$ cat src/rtl/demux_striping.sv
// demux_striping
//   Transmit-side striper for a two-lane link. One word stream arrives on clk_2f.
//   Even words go to lane_0 and odd words go to lane_1. Each even word is held for
//   one edge so that both words of a pair appear on the lanes on the same edge.
//   An even word that has no partner is flushed alone and marked with odd_flush.
//
// Ports
//   clk_2f       in   single clock, all state updates on its rising edge
//   reset_L      in   synchronous active-low reset
//   data_input   in   WIDTH-bit incoming word
//   valid_input  in   data_input is valid this cycle
//   lane_0       out  even-word lane data (registered, holds when valid_0=0)
//   lane_1       out  odd-word lane data (registered, holds when valid_1=0)
//   valid_0      out  lane_0 carries a new word this cycle
//   valid_1      out  lane_1 carries a new word this cycle
//   odd_flush    out  single-cycle pulse: even word sent without a partner

module demux_striping #(
    parameter int unsigned WIDTH = 32
) (
    input  logic             clk_2f,
    input  logic             reset_L,
    input  logic [WIDTH-1:0] data_input,
    input  logic             valid_input,
    output logic [WIDTH-1:0] lane_0,
    output logic [WIDTH-1:0] lane_1,
    output logic             valid_0,
    output logic             valid_1,
    output logic             odd_flush
);

    typedef enum logic {
        StEven,    // waiting for the even word of a pair
        StPending  // even word is parked in hold_0_q
    } sel_e;

    sel_e             sel_q;
    logic [WIDTH-1:0] hold_0_q;

    always_ff @(posedge clk_2f) begin
        if (!reset_L) begin
            // A parked even word is dropped here; it is never flushed.
            sel_q     <= StEven;
            hold_0_q  <= '0;
            lane_0    <= '0;
            lane_1    <= '0;
            valid_0   <= 1'b0;
            valid_1   <= 1'b0;
            odd_flush <= 1'b0;
        end else begin
            // Pulses default low so they never stretch beyond one cycle.
            valid_0   <= 1'b0;
            valid_1   <= 1'b0;
            odd_flush <= 1'b0;
            unique case (sel_q)
                StEven: begin
                    if (valid_input) begin
                        hold_0_q <= data_input;
                        sel_q    <= StPending;
                    end
                end
                StPending: begin
                    lane_0  <= hold_0_q;
                    valid_0 <= 1'b1;
                    sel_q   <= StEven;
                    if (valid_input) begin
                        lane_1  <= data_input;
                        valid_1 <= 1'b1;
                    end else begin
                        // Stream gap after an even word: send it alone, lane_1 holds.
                        odd_flush <= 1'b1;
                    end
                end
                default: sel_q <= StEven;
            endcase
        end
    end

endmodule

$ cat config.mk
export PLATFORM = asap7
export DESIGN_NAME = demux_striping
export DESIGN_NICKNAME = d
export VERILOG_FILES = /design/src/rtl/demux_striping.sv
export SDC_FILE = /design/constraint.sdc
export NUM_CORES = 1
export LEC_CHECK = 0
export BUFFER_PORTS_ARGS = -buffer_cell BUFx2_ASAP7_75t_R
export CORE_UTILIZATION = 30
export CORNER = TC
export CTS_CLUSTER_DIAMETER = 30
export DETAILED_ROUTE_END_ITERATION = 12
export PLACE_DENSITY_LB_ADDON = 0.3
export REMOVE_ABC_BUFFERS = 1
export SLEW_MARGIN = 5
export SYNTH_ARGS = -nofsm -noshare
export SYNTH_HDL_FRONTEND = slang
export SYNTH_SLANG_ARGS = --single-unit
$ cat constraint.sdc
# times in ps, capacitances in fF
create_clock -name clk_2f -period 181 [get_ports clk_2f]
set_input_delay 9.05 -clock clk_2f [delete_from_list [all_inputs] [get_ports clk_2f]]
set_output_delay 9.05 -clock clk_2f [all_outputs]
set_load 1 [all_outputs]
$ cat asap7_excerpts/config.mk
# Some lines of asap7/config.mk
# A value set with ?= is a default, which the design's own settings replace.
export DONT_USE_CELLS          = *x1p*_ASAP7* *xp*_ASAP7*
export DONT_USE_CELLS          += SDF* ICG*
export PLACE_DENSITY ?= 0.60
export MIN_ROUTING_LAYER       ?= M2
export MIN_CLK_ROUTING_LAYER   ?= M4
export MAX_ROUTING_LAYER       ?= M7
$ cat asap7_excerpts/tech.lef
# Some lines of asap7/lef/asap7_tech_1x_201209.lef
LAYER M2
  TYPE ROUTING ;
  DIRECTION HORIZONTAL ;
  WIDTH 0.018 ;
  PITCH 0.045 0.036 ;
END M2
LAYER M3
  TYPE ROUTING ;
  DIRECTION VERTICAL ;
  PITCH 0.036 ;
  WIDTH 0.018 ;
END M3
LAYER M4
  TYPE ROUTING ;
  DIRECTION HORIZONTAL ;
  PITCH 0.048 ;
  WIDTH 0.024 ;
END M4
LAYER M5
  TYPE ROUTING ;
  DIRECTION VERTICAL ;
  PITCH 0.048 ;
  WIDTH 0.024 ;
END M5
LAYER M6
  TYPE ROUTING ;
  DIRECTION HORIZONTAL ;
  PITCH 0.064 ;
  WIDTH 0.032 ;
END M6
LAYER M7
  TYPE ROUTING ;
  DIRECTION VERTICAL ;
  PITCH 0.064 ;
  WIDTH 0.032 ;
  TYPE ROUTING ;
  DIRECTION VERTICAL ;
END M7
# Some lines of asap7/lef/asap7sc7p5t_28_R_1x_220121a.lef
SITE asap7sc7p5t
  CLASS CORE ;
  SIZE 0.054 BY 0.270 ;
END asap7sc7p5t
$ cat asap7_excerpts/setRC.tcl
# Some lines of asap7/setRC.tcl
# kohm/um and fF/um, for estimates until the routed wires are extracted.
set_layer_rc -layer M2 -resistance 4.62311E-02 -capacitance 1.84542E-01
set_layer_rc -layer M3 -resistance 3.63251E-02 -capacitance 1.53955E-01
set_layer_rc -layer M4 -resistance 2.03083E-02 -capacitance 1.89434E-01
set_layer_rc -layer M5 -resistance 1.93005E-02 -capacitance 1.71593E-01
set_layer_rc -layer M6 -resistance 1.18619E-02 -capacitance 1.76146E-01
set_layer_rc -layer M7 -resistance 1.25311E-02 -capacitance 1.47030E-01
set_wire_rc -signal -resistance 3.23151E-02 -capacitance 1.73323E-01
set_wire_rc -clock -resistance 5.13971E-02 -capacitance 1.44549E-01
$ cat asap7_excerpts/cells.lib
/* An excerpt, not the whole library; the values are those that the flow read. Cells: for some kinds
   of gate, the type with the most total area after synthesis of run 1. Some cells of the worst
   setup path after synthesis of run 1 are included. Some of that path's arcs have their delay
   table, with only the index points near the path's slews and loads. All files have the units and
   conditions of the first. Other cells, attributes and tables are omitted. */
/* asap7/lib/NLDM/asap7sc7p5t_INVBUF_RVT_TT_nldm_220122.lib.gz */
library (asap7sc7p5t_INVBUF_RVT_TT_nldm_211120) {
  delay_model : table_lookup;
  capacitive_load_unit (1,ff);
  leakage_power_unit : "1pW";
  time_unit : "1ps";
  voltage_unit : "1V";
  input_threshold_pct_fall : 50;
  input_threshold_pct_rise : 50;
  nom_temperature : 25;
  nom_voltage : 0.7;
  output_threshold_pct_fall : 50;
  output_threshold_pct_rise : 50;
  slew_lower_threshold_pct_fall : 10;
  slew_lower_threshold_pct_rise : 10;
  slew_upper_threshold_pct_fall : 90;
  slew_upper_threshold_pct_rise : 90;
  operating_conditions (PVT_0P7V_25C) {
    process : 1;
    temperature : 25;
    voltage : 0.7;
  }
  lu_table_template (delay_template_7x7_x1) {
    variable_1 : input_net_transition;
    variable_2 : total_output_net_capacitance;
  }
  cell (BUFx2_ASAP7_75t_R) {
    area : 0.0729;
    pin (Y) {
      direction : output;
      function : "A";
      timing () {
        related_pin : "A";
        timing_sense : positive_unate;
        timing_type : combinational;
        cell_rise (delay_template_7x7_x1) {
          index_1 ("20, 40");
          index_2 ("2.88, 5.76");
          values ( \
            "25.515, 31.5351", \
            "31.04, 37.1229" \
          );
        }
      }
    }
    pin (A) {
      direction : input;
      capacitance : 0.534279;
    }
  }
  cell (BUFx3_ASAP7_75t_R) {
    area : 0.08748;
    pin (Y) {
      direction : output;
      function : "A";
      timing () {
        related_pin : "A";
        timing_sense : positive_unate;
        timing_type : combinational;
        cell_rise (delay_template_7x7_x1) {
          index_1 ("5, 10, 20, 40");
          index_2 ("5.76, 11.52");
          values ( \
            "21.9643, 29.8402", \
            "23.7218, 31.6066", \
            "26.961, 34.7612", \
            "32.3295, 40.228" \
          );
        }
      }
    }
    pin (A) {
      direction : input;
      capacitance : 0.62959;
    }
  }
  cell (BUFx6f_ASAP7_75t_R) {
    area : 0.1458;
    pin (Y) {
      direction : output;
      function : "A";
      timing () {
        related_pin : "A";
        timing_sense : positive_unate;
        timing_type : combinational;
        cell_fall (delay_template_7x7_x1) {
          index_1 ("20, 40, 80");
          index_2 ("2.88, 5.76, 11.52, 23.04");
          values ( \
            "21.2604, 23.4789, 27.2467, 33.9522", \
            "27.2737, 29.6023, 33.501, 40.2615", \
            "35.5785, 38.1133, 42.1747, 49.1103" \
          );
        }
      }
    }
    pin (A) {
      direction : input;
      capacitance : 1.20287;
    }
  }
  cell (INVx1_ASAP7_75t_R) {
    area : 0.04374;
    leakage_power () {
      value : 51.1588;
    }
    pin (Y) {
      direction : output;
      function : "!A";
    }
    pin (A) {
      direction : input;
      capacitance : 0.619928;
    }
  }
  cell (INVx2_ASAP7_75t_R) {
    area : 0.05832;
    pin (Y) {
      direction : output;
      function : "!A";
      timing () {
        related_pin : "A";
        timing_sense : negative_unate;
        timing_type : combinational;
        cell_rise (delay_template_7x7_x1) {
          index_1 ("5, 10, 20");
          index_2 ("1.44, 2.88, 5.76");
          values ( \
            "6.49347, 9.41474, 15.2047", \
            "8.27935, 11.1874, 16.9408", \
            "11.0707, 14.8192, 20.7805" \
          );
        }
      }
    }
    pin (A) {
      direction : input;
      capacitance : 1.19281;
    }
  }
}
/* asap7/lib/NLDM/asap7sc7p5t_OA_RVT_TT_nldm_211120.lib.gz */
library (asap7sc7p5t_OA_RVT_TT_nldm_211120) {
  lu_table_template (delay_template_7x7_x1) {
    variable_1 : input_net_transition;
    variable_2 : total_output_net_capacitance;
  }
  cell (OA211x2_ASAP7_75t_R) {
    area : 0.11664;
    leakage_power () {
      value : 158.446;
    }
    pin (Y) {
      direction : output;
      function : "(A1 * B * C) + (A2 * B * C)";
      timing () {
        related_pin : "A1";
        timing_sense : positive_unate;
        timing_type : combinational;
        cell_rise (delay_template_7x7_x1) {
          index_1 ("20, 40, 80");
          index_2 ("1.44, 2.88");
          values ( \
            "30.5091, 34.6449", \
            "36.2462, 40.3988", \
            "44.6327, 48.8613" \
          );
        }
      }
    }
    pin (A1) {
      direction : input;
      capacitance : 0.488092;
    }
    pin (A2) {
      direction : input;
      capacitance : 0.516908;
    }
    pin (B) {
      direction : input;
      capacitance : 0.393812;
    }
    pin (C) {
      direction : input;
      capacitance : 0.404454;
    }
  }
}
/* asap7/lib/NLDM/asap7sc7p5t_SEQ_RVT_TT_nldm_220123.lib */
library (asap7sc7p5t_SEQ_RVT_TT_nldm_220123) {
  lu_table_template (delay_template_7x7) {
    variable_1 : input_net_transition;
    variable_2 : total_output_net_capacitance;
  }
  cell (DFFHQNx1_ASAP7_75t_R) {
    area : 0.2916;
    leakage_power () {
      value : 229.737;
    }
    pin (QN) {
      direction : output;
      function : "IQN";
      timing () {
        related_pin : "CLK";
        timing_sense : non_unate;
        timing_type : rising_edge;
        cell_fall (delay_template_7x7) {
          index_1 ("5, 10");
          index_2 ("0.72, 1.44, 2.88");
          values ( \
            "45.3965, 50.6291, 58.9449", \
            "47.1353, 52.3665, 60.6831" \
          );
        }
      }
    }
    pin (CLK) {
      direction : input;
      capacitance : 0.474736;
    }
    pin (D) {
      direction : input;
      capacitance : 0.558822;
    }
    ff (IQN,IQNN) {
      clocked_on : "CLK";
      next_state : "!D";
    }
  }
}
/* asap7/lib/NLDM/asap7sc7p5t_SIMPLE_RVT_TT_nldm_211120.lib.gz */
library (asap7sc7p5t_SIMPLE_RVT_TT_nldm_211120) {
  cell (NAND2x1_ASAP7_75t_R) {
    area : 0.08748;
    leakage_power () {
      value : 91.2355;
    }
    pin (Y) {
      direction : output;
      function : "(!A) + (!B)";
    }
    pin (A) {
      direction : input;
      capacitance : 0.990183;
    }
    pin (B) {
      direction : input;
      capacitance : 0.990331;
    }
  }
  cell (OR3x1_ASAP7_75t_R) {
    area : 0.08748;
    leakage_power () {
      value : 98.7865;
    }
    pin (Y) {
      direction : output;
      function : "(A) + (B) + (C)";
    }
    pin (A) {
      direction : input;
      capacitance : 0.591509;
    }
    pin (B) {
      direction : input;
      capacitance : 0.553062;
    }
    pin (C) {
      direction : input;
      capacitance : 0.553348;
    }
  }
}
Word level (Yosys, flattened, before mapping):

Index checks and enable logic that the tools add are counted.

* register bits: 100
* output and inout port bits: 67
* word-level logic and storage cells: 15

* mux-type cells: 4
* bitwise logic cells: 1
* reduce and logical (&&, ||, !) cells: 3

Operators by type and width (count)
* 2-bit AND reduction: 3
* 1-bit 2-to-1 mux: 3
* 1-bit one-hot mux with 2 select lines: 1
* 1-bit inverter: 1

Logic depth before layout (Yosys ltp):

Gate-level depths: netlist of run 1.

* word-level depth: 2
* gate-level depth with buffers: 5
* depth with buffers taken out: 3

Worst setup path after synthesis of run 1:

No wires, ideal clock.

* path type: reg-to-reg
* from: register sel_q
* to: register lane_0[16]
* setup time: 20.1 ps
* arrival: 174.9 ps
* data required time: 160.9 ps
* path slack: -14.0 ps
* cell stages (with the launch flop): 6
* buffers on the path: 3
* period minus slack after synthesis: 195.0 ps
* cell sequence: DFFHQNx1 BUFx6f INVx2 BUFx3 BUFx2 OA211x2

RTL lines
* from (decl): RTL line 37 `sel_e sel_q;`
* from (signal assigned): RTL line 43 `sel_q <= StEven;`
* from (signal assigned): RTL line 59 `sel_q <= StPending;`
* from (signal assigned): RTL line 65 `sel_q <= StEven;`
* to (signal assigned): RTL line 63 `lane_0 <= hold_0_q;`
* to (decl): RTL line 25 `output logic [WIDTH-1:0] lane_0,`

No word-level cell between the ends.

Worst setup path in the final report of run 1:

* from: register sel_q
* to: register hold_0_q[12]

* cells in the longest elaborated chain, start to end: 2

Ends and longest elaborated chain
* 1-bit inverter (no source line)
* 2-bit AND reduction (no source line)
* to (signal assigned): RTL line 58 `hold_0_q <= data_input;`
* to (decl): RTL line 38 `logic [WIDTH-1:0] hold_0_q;`

No other way between the ends.
A chain may end at the register's enable or synchronous reset.

Cells and area after synthesis of run 1, for the excerpt's cell types:

Instances and area
* DFFHQNx1: count 100, area of all instances 29.160 µm²
* OA211x2: count 96, area of all instances 11.197 µm²
* NAND2x1: count 64, area of all instances 5.599 µm²
* INVx1: count 68, area of all instances 2.974 µm²
* OR3x1: count 32, area of all instances 2.799 µm²
* BUFx2: count 26, area of all instances 1.895 µm²
* BUFx6f: count 4, area of all instances 0.583 µm²
* BUFx3: count 4, area of all instances 0.350 µm²
* INVx2: count 1, area of all instances 0.058 µm²
* other types (3): count 6, area of all instances 0.583 µm²
* total: count 401, area of all instances 55.200 µm²

Cell delays on the worst setup path before layout of run 1:

No wires, ideal clock.

* path type: reg-to-reg
* launch clock arrival: 0.0 ps

Arc by arc
* DFFHQNx1: timing arc CLK to QN, transitions rise to fall, input transition 0.0 ps, fanout 1, load 1.20 fF, arc delay 47.2 ps
* BUFx6f: timing arc A to Y, transitions fall to fall, input transition 22.9 ps, fanout 8, load 6.37 fF, arc delay 24.8 ps
* INVx2: timing arc A to Y, transitions fall to rise, input transition 12.2 ps, fanout 5, load 2.72 fF, arc delay 11.6 ps
* BUFx3: timing arc A to Y, transitions rise to rise, input transition 14.7 ps, fanout 10, load 8.53 fF, arc delay 29.0 ps
* BUFx2: timing arc A to Y, transitions rise to rise, input transition 29.0 ps, fanout 10, load 5.04 fF, arc delay 32.5 ps
* OA211x2: timing arc A1 to Y, transitions rise to rise, input transition 26.2 ps, fanout 1, load 0.56 fF, arc delay 29.7 ps

* arrival: 174.9 ps
* data required time: 160.9 ps
* path slack: -14.0 ps

==> flow_metrics.tcl, run 1 <==
set metrics [dict create \
    numCtsBuffers 9 \
    die_area_um2 242 \
    setup_viol 92 \
    hold_path_class "in2reg" \
    clk_path_buf_depth 2 \
    htreeDepth 3 \
    syn_area_um2 55.2 \
    grt_overflow_total 0 \
    hpwl_um 749 \
    p_leak_nw 70.8 \
    post-route-drc-count 0 \
    wl_per_cell_um 1.86 \
    tightest_slew_ps 102 \
    die_height_um 15.6 \
    drv_slew 0 \
    crit_path_max_fanout 26 \
    layout.nets 602 \
    gp_congestion 0.521 \
    syn_avg_cell_area_um2 0.138 \
    num_vias 4165 \
    max_cap_viol_count 0 \
    cts_tree "done" \
    crit_type "reg2reg" \
    synth-seq-cells 100 \
    pwr-share-comb 0.172 \
    grt_max_degree 101 \
    diodes 0 \
    synth_cells 401 \
    place_ws_ps -16.6 \
    coreArea_um2 179 \
    grt_pass1_wl_um 1990 \
    clock_skew_ps 4.43 \
    num_rows 49 \
    ys_types 12 \
    cp.required_ps 243 \
    fp.dieW_um 15.6 \
    layout_min_cycle_time_ps 203 \
    cts.sinks 100 \
    p_per_area_mw_per_mm2 17900 \
    start_util 0.309 \
    finalPower_mw 1.35 \
    drive_above_1_share 0.589 \
    ys_warn_count 1 \
    port_buffers 101 \
    critPathLaunchType "flop" \
    wl_m3_um 573 \
    drt-pass1-iter-count 4 \
    ios 102 \
    p_sw_frac 0.258 \
    yosysSeqAreaShare 0.528 \
    m4_length_um 102 \
    drt_wl_total_um 1250 \
    wl_m2_um 513 \
    power_frac_clock 0.288 \
    cts_root_buf "BUFx4" \
    p_switching_mw 0.347 \
    critPathCaptureType "flop" \
    worstPathArrival_ps 265 \
    via_per_inst 6.22 \
    fin_crit_sh 1.12 \
    seq_power_share 0.540 \
    setup_tns_ps -961 \
    first_iter_violations 112 \
    rsz0062_at_grt "true" \
    drt.antenna.violating_nets 0 \
    fmax_mhz 4930 \
    relSlewSlack 0.682 \
    fin_ws_ps -21.9 \
    grt_pass1_vias 4062 \
    path_clk_slew_ps 30 \
    hold_violations 0 \
    internal-power_mw 1.00 \
    clk_latency_ps 66 \
    ir_drop_uv 4900 \
    track_usage 0.0645 \
    violations "setup timing" \
    areaGrowthSynthToFinish_pct 36.4 \
    outcome "finished with violations" \
]
## power groups by stage
stage | clock [mW] | sequential (mW) | combinational (mW)
after floorplan | 0 | 0.751 | 0.109
after global placement | 0 | 0.750 | 0.182
after detailed placement | 0 | 0.750 | 0.183
after CTS | 0.397 | 0.725 | 0.228
after global routing | 0.416 | 0.730 | 0.246
final | 0.388 | 0.728 | 0.232
## cell families (layout without fill, tap and decap cells)
logic type	count (synthesis)	count (layout)	share of synthesized area
buf+inv	103	274	0.106
simple gates	102	102	0.163
flops	100	100	0.528
compound gates	96	96	0.203
## final timing paths
path / depth (start not counted) / slack, ps / start / endpoint
worst max-delay path: 5 / -22 / sel_q / hold_0_q[12]
worst min-delay path: 4 / 5 / data_input[24] / hold_0_q[24]
worst max register to register: 5 / -22 / sel_q / hold_0_q[12]
worst min register to register: 2 / 75 / lane_0[25] / lane_0[25]
## critical path, cell delays in order, from the launching register on
cell and delay, ps:
DFFHQNx1 64, BUFx6f 26, NAND2x2 17, BUFx10 30
NAND2x1 13, OA211x2 36
## state kept, by name, indices dropped and copies added (netlist names)
signal and count:
hold_0_q 32, lane_0 32, lane_1 32, odd_flush 1
sel_q 1, valid_0 1, valid_1 1
## cell usage after synthesis (all sizes together)
library cell,instances,area share
INV,69,0.055
NAND2,65,0.10
OA211,96,0.20
BUF,34,0.051
AND2,2,0.0032
DFFHQN,100,0.53
AND3,3,0.0048
OR3,32,0.051
## final cells by class
type                    instances  area [um2]
repair buffers                189        16.3
clock buffers                  14        1.68
fillers                       854         103
well taps                      98        2.86
flip-flops and latches        100        29.2
clock inverters                 2       0.146
inverters                      69        3.03
multi-input cells             198        22.1
## through the flow
step | cells | hold slack, ps | area [um2] | util
5_1_grt | 670 | -0.313 | 75.3 | 0.422
3_5_place_dp | 578 | 39.9 | 64.3 | 0.360
6_report | 670 | 4.93 | 75.3 | 0.422
2_1_floorplan | 367 | 11.6 | 52.4 | -
4_1_cts | 669 | 2.11 | 74.0 | 0.414
3_3_place_gp | 578 | 38.9 | 64.3 | 0.360
## layer usage
| metal | GRT usage | part of all wire |
|---|---|---|
| M2 | 0.145 | 0.41 |
| M3 | 0.120 | 0.46 |
| M4 | 0.0239 | 0.082 |
| M7 | 0 | 0 |
| M5 | 0.0280 | 0.047 |
| M6 | 0 | 0 |
## repair_timing
action / in CTS / in global routing
gates resized for setup: 40 / 22
pin swaps: 22 / 22
setup buffers: 2 / 1
setup endpoints to repair: 96 / 97
hold buffers: 67 / 1
gates cloned: 6 / 0
endpoints found under the hold margin: 66 / 1
## layout by cell type (no fill, tap or decap), types with 2 or more instances in the layout
master,instances
AND3x1,3
BUFx10,4
BUFx12f,8
BUFx2,169
BUFx4,9
BUFx4f,5
BUFx6f,6
DFFHQNx1,100
INVx1,68
INVx3,2
NAND2x1,32
NAND2x2,33
OA211x2,96
OR3x1,32
Note: power is estimated with default switching activity, not from simulation.
==> run 2: changes to the inputs <==
MAX_ROUTING_LAYER = M5   (was default)
SETUP_SLACK_MARGIN = 2.0   (was default)
clock period = 230 ps   (was 181 ps; I/O delays follow)
==> run 2 against run 1 <==
The flow now finishes without violations. Sequential cell count did not move. Count of clock-buffer cells in the layout did not move. Combinational power fell by 31%.
==> flow_metrics.tcl, run 2 (synthesis gave the netlist of run 1 again) <==
set metrics [dict create \
    r2r-end "hold_0_q[3]" \
    min-delay-start "valid_input" \
    ir_drop_uv 3430 \
    wl_per_cell_um 1.78 \
    crit_type "reg2reg" \
    outcome "completed" \
    drt-pass1-iter-count 3 \
    grt_pass1_vias 3934 \
    finalPower_mw 1.09 \
    layout.nets 591 \
    clk_path_buf_depth 2 \
    tightest_slew_ps 83.9 \
    post-cts-setup-buffers 0 \
    post-route-drc-count 0 \
    gp_congestion 0.578 \
    p_leak_nw 63.9 \
    timing.hold.worst_path_depth 4 \
    critical_path.startpoint "sel_q" \
    placed_cells 576 \
    areaGrowthSynthToFinish_pct 29.1 \
    die_height_um 15.6 \
    layout_min_cycle_time_ps 216 \
    cts_tree "done" \
    hold_path_class "in2reg" \
    numCtsBuffers 9 \
    final_cell_mix "168 x BUFx2, 100 x DFFHQNx1, 96 x OA211x2" \
    max_cap_viol_count 0 \
    num_vias 4064 \
    via_per_inst 6.17 \
    port_buffers 101 \
    grt_overflow_total 0 \
    drv_slew 0 \
    final_common_cell "BUFx2" \
    crit_path_max_fanout 41 \
    grt_pass1_wl_um 1870 \
    die_area_um2 242 \
    cts.sinks 100 \
    drive_above_1_share 0.524 \
    reg2reg_depth 5 \
    hpwl_um 766 \
    drt_wl_total_um 1170 \
    worstPathArrival_ps 279 \
    start_util 0.309 \
    fmax_mhz 4640 \
    relSlewSlack 0.738 \
    clock_skew_ps 4.34 \
    setup_tns_ps 0 \
    hold_violations 0 \
    critPathCaptureType "flop" \
    ios 102 \
    fin_crit_sh 0.937 \
    reg2reg_from "sel_q" \
    final_cells 659 \
    cts_root_buf "BUFx4" \
    setup_viol 0 \
    grt_max_degree 68 \
    track_usage 0.0778 \
    p_per_area_mw_per_mm2 15400 \
    hold-path-endpoint "sel_q" \
    critPathLaunchType "flop" \
    r2r_slack_ps 15 \
    htreeDepth 3 \
    clk_latency_ps 67 \
    diodes 0 \
    rsz0062_at_grt "false" \
    path_clk_slew_ps 29 \
    drt.antenna.violating_nets 0 \
    top_regs "hold_0_q: 32 flops, lane_0: 32 flops, lane_1: 32 flops" \
    num_rows 49 \
    fp.dieW_um 15.6 \
    cp.required_ps 294 \
    coreArea_um2 179 \
    postLayoutCoreUtil 0.399 \
    first_iter_violations 108 \
]
-- run 2: cell count changes in the layout (fill, tap and decap cells not counted), sizes merged --
cell | before | now
BUF | 203 | 192
-- run 2: layer usage --
layer | vias to the layer above | GRT usage | wire length (um)
M1 | 1640 | - | -
M2 | 2140 | 0.138 | 524
M3 | 220 | 0.110 | 522
M4 | 64 | 0.0210 | 77
M5 | 0 | 0.0257 | 50
M6 | 0 | - | 0
M7 | - | - | 0
-- run 2: timing repair --
action                    4_1_cts  5_1_grt
hold buffers                   67        0
hold endpoints to repair       66        0
gates resized for setup         0        0
-- run 2: how the worst max path moves through the flow --
stage	slack, ps	cells after the start	endpoint
after global placement	20	4	hold_0_q[20]
after global routing	6	5	hold_0_q[20]
after detailed placement	18	4	hold_0_q[14]
final	15	5	hold_0_q[3]
after CTS	14	5	hold_0_q[28]
after floorplan	-201	3	lane_1[0]
-- run 2: area by class of cell --
| cell class | instances | area, um2 |
|---|---|---|
| clock buffers | 14 | 2.14 |
| clock inverters | 2 | 0.204 |
| fillers | 887 | 107 |
| inverters | 69 | 3.03 |
| multi-input cells | 198 | 20.2 |
| flip-flops and latches | 100 | 29.2 |
| well taps | 98 | 2.86 |
| repair buffers | 178 | 13.7 |
-- run 2: report_power, final --
part | internal, mW | total, mW | switching (mW)
registers | 0.552 | 0.568 | 0.0166
clock network | 0.186 | 0.366 | 0.179
logic | 0.0872 | 0.161 | 0.0733
total | 0.825 | 1.09 | 0.269
-- run 2: worst max-delay path: stages (launching register included) --
cell and delay [ps]:
DFFHQNx1 64, BUFx6f 32, NAND2x2 19, BUFx6f 41
NAND2x1 13, OA211x2 37
-- run 2: through the flow --
| stage | cell area, um2 | hold WS, ps | setup slack [ps] |
|---|---|---|---|
| after global placement | 64.0 | 43.2 | 19.8 |
| final | 71.3 | 6.13 | 14.5 |
| after floorplan | 52.4 | 14.1 | -201 |
| after detailed placement | 64.0 | 44.1 | 18.3 |
| after CTS | 71.3 | 3.16 | 14.0 |
| after global routing | 71.3 | 1.23 | 5.65 |
==> run 3: changes to the inputs <==
clock period = 180 ps   (was 230 ps; I/O delays follow)
==> run 3 against run 2 <==
The flow now finishes with violations (setup timing). Setup slack worse by 35 ps. First-iteration DRC count is 29% lower. Critical path depth is 1 higher. Sequential power is 29% higher. Via count is 3.7% higher. Combinational power is 55% higher. Largest power group unchanged. Power is 31% higher. Largest cell class unchanged. Critical path type unchanged. Sequential cell count stayed put. Sequential share of layout area is 3.2 points lower. Clock power is 25% higher.
==> flow_metrics.tcl, run 3 (synthesis gave the netlist of run 1 again) <==
set metrics [dict create \
    postLayoutCoreUtil 0.432 \
    finalPower_mw 1.44 \
    wl_m3_um 605 \
    drt_wl_total_um 1300 \
    reg2reg_depth 6 \
    layout.nets 610 \
    holdWs_ps 5.57 \
    first_iter_violations 77 \
    hold_path_class "in2reg" \
    clk_latency_ps 66 \
    wl_per_cell_um 1.92 \
    grt_pass1_wl_um 1980 \
    htreeDepth 3 \
    ios 102 \
    r2r-end "hold_0_q[30]" \
    tightest_slew_ps 94.4 \
    r2r_slack_ps -20 \
    place_ws_ps -20.9 \
    crit_path_max_fanout 5 \
    via_per_inst 6.23 \
    fin_crit_sh 1.11 \
    track_usage 0.0823 \
    hpwl_um 765 \
    cts_tree "done" \
    start_util 0.309 \
    final_common_cell "BUFx2" \
    grt_pass1_vias 3962 \
    final_cell_mix "168 x BUFx2, 100 x DFFHQNx1, 96 x OA211x2" \
    post-route-drc-count 0 \
    top_regs "hold_0_q: 32 flops, lane_0: 32 flops, lane_1: 32 flops" \
    die_height_um 15.6 \
    num_vias 4216 \
    hold-path-endpoint "sel_q" \
    drt-pass1-iter-count 3 \
    cts.sinks 100 \
    relSlewSlack 0.705 \
    setup_viol 96 \
    clk_path_buf_depth 2 \
    grt_overflow_total 0 \
    wl_m2_um 550 \
    min-delay-start "valid_input" \
    path_clk_slew_ps 28 \
    die_area_um2 242 \
    cts_root_buf "BUFx4" \
    critPathCaptureType "flop" \
    violations "setup timing" \
    ir_drop_uv 6230 \
    reg2reg_from "sel_q" \
    outcome "finished with violations" \
    postPlaceCellArea_um2 64.4 \
    worstPathArrival_ps 261 \
    clock_skew_ps 4.75 \
    drive_above_1_share 0.596 \
    areaGrowthSynthToFinish_pct 39.9 \
    grt_max_degree 101 \
    gp_congestion 0.544 \
    final_cells 677 \
    diodes 0 \
    max_cap_viol_count 0 \
    timing.hold.worst_path_depth 4 \
    drv_slew 0 \
    fin_ws_ps -20.4 \
    setup_tns_ps -1209 \
    m4_length_um 83 \
    postLayoutCellArea_um2 77.2 \
    rsz0062_at_grt "true" \
    crit_type "reg2reg" \
    port_buffers 101 \
    critPathLaunchType "flop" \
    hold_violations 0 \
    fmax_mhz 4990 \
    placed_cells 579 \
    drt.antenna.violating_nets 0 \
    cp.required_ps 240 \
    fp.dieW_um 15.6 \
    layout_min_cycle_time_ps 200 \
    num_rows 49 \
    p_per_area_mw_per_mm2 18600 \
    p_leak_nw 73.9 \
    coreArea_um2 179 \
    numCtsBuffers 9 \
]
-- run 3: changes by cell type in the layout (fill, tap and decap cells not counted), moves of 2 or more --
cell / delta
INVx5: -2
BUFx12f: +10
NAND2x1: -33
BUFx6f: +7
NAND2x2: +33
-- run 3: what timing repair did --
item | in CTS | in global routing
pin swaps | 21 | 16
resized for setup | 47 | 29
setup endpoints to repair | 97 | 97
hold buffers | 66 | 0
cloned | 6 | 5
setup buffers | 3 | 3
endpoints found under the hold margin | 66 | 0
-- run 3: cell type report --
cell class | instances | area [um2]
clock buffer | 14 | 2.19
clock inverter | 1 | 0.0729
fill | 896 | 101
inverter | 69 | 3.06
multi-input combinational | 198 | 22.2
sequential | 100 | 29.2
tap | 98 | 2.86
timing repair buffer | 197 | 17.7
-- run 3: metal layers --
layer,part of all wire,vias up,track usage
M1,-,1677,-
M7,0,-,-
M6,0,0,-
M3,0.47,215,0.120
M5,0.044,0,0.0232
M2,0.42,2266,0.143
M4,0.064,58,0.0242
-- run 3: how the worst max path moves through the flow --
| stage | to | depth (start not counted) | startpoint | slack, ps |
|---|---|---|---|---|
| 2_1_floorplan | lane_1[0] | 3 | sel_q | -251 |
| 3_3_place_gp | lane_1[23] | 4 | sel_q | -17 |
| 3_5_place_dp | lane_1[3] | 4 | sel_q | -21 |
| 4_1_cts | hold_0_q[27] | 5 | sel_q | -16 |
| 5_1_grt | hold_0_q[3] | 6 | sel_q | -25 |
| 6_report | hold_0_q[30] | 6 | sel_q | -20 |
-- run 3: worst max-delay path: stages (launching register included) --
cell      delay (ps)
DFFHQNx1          62
BUFx6f            25
NAND2x2           13
BUFx6f            25
BUFx12f           21
NAND2x2            8
OA211x2           37
-- run 3: report_power, final --
| part | switching (mW) | total [mW] | internal [mW] |
|---|---|---|---|
| combinational | 0.109 | 0.249 | 0.140 |
| clock | 0.216 | 0.458 | 0.242 |
| sequential | 0.0271 | 0.732 | 0.705 |
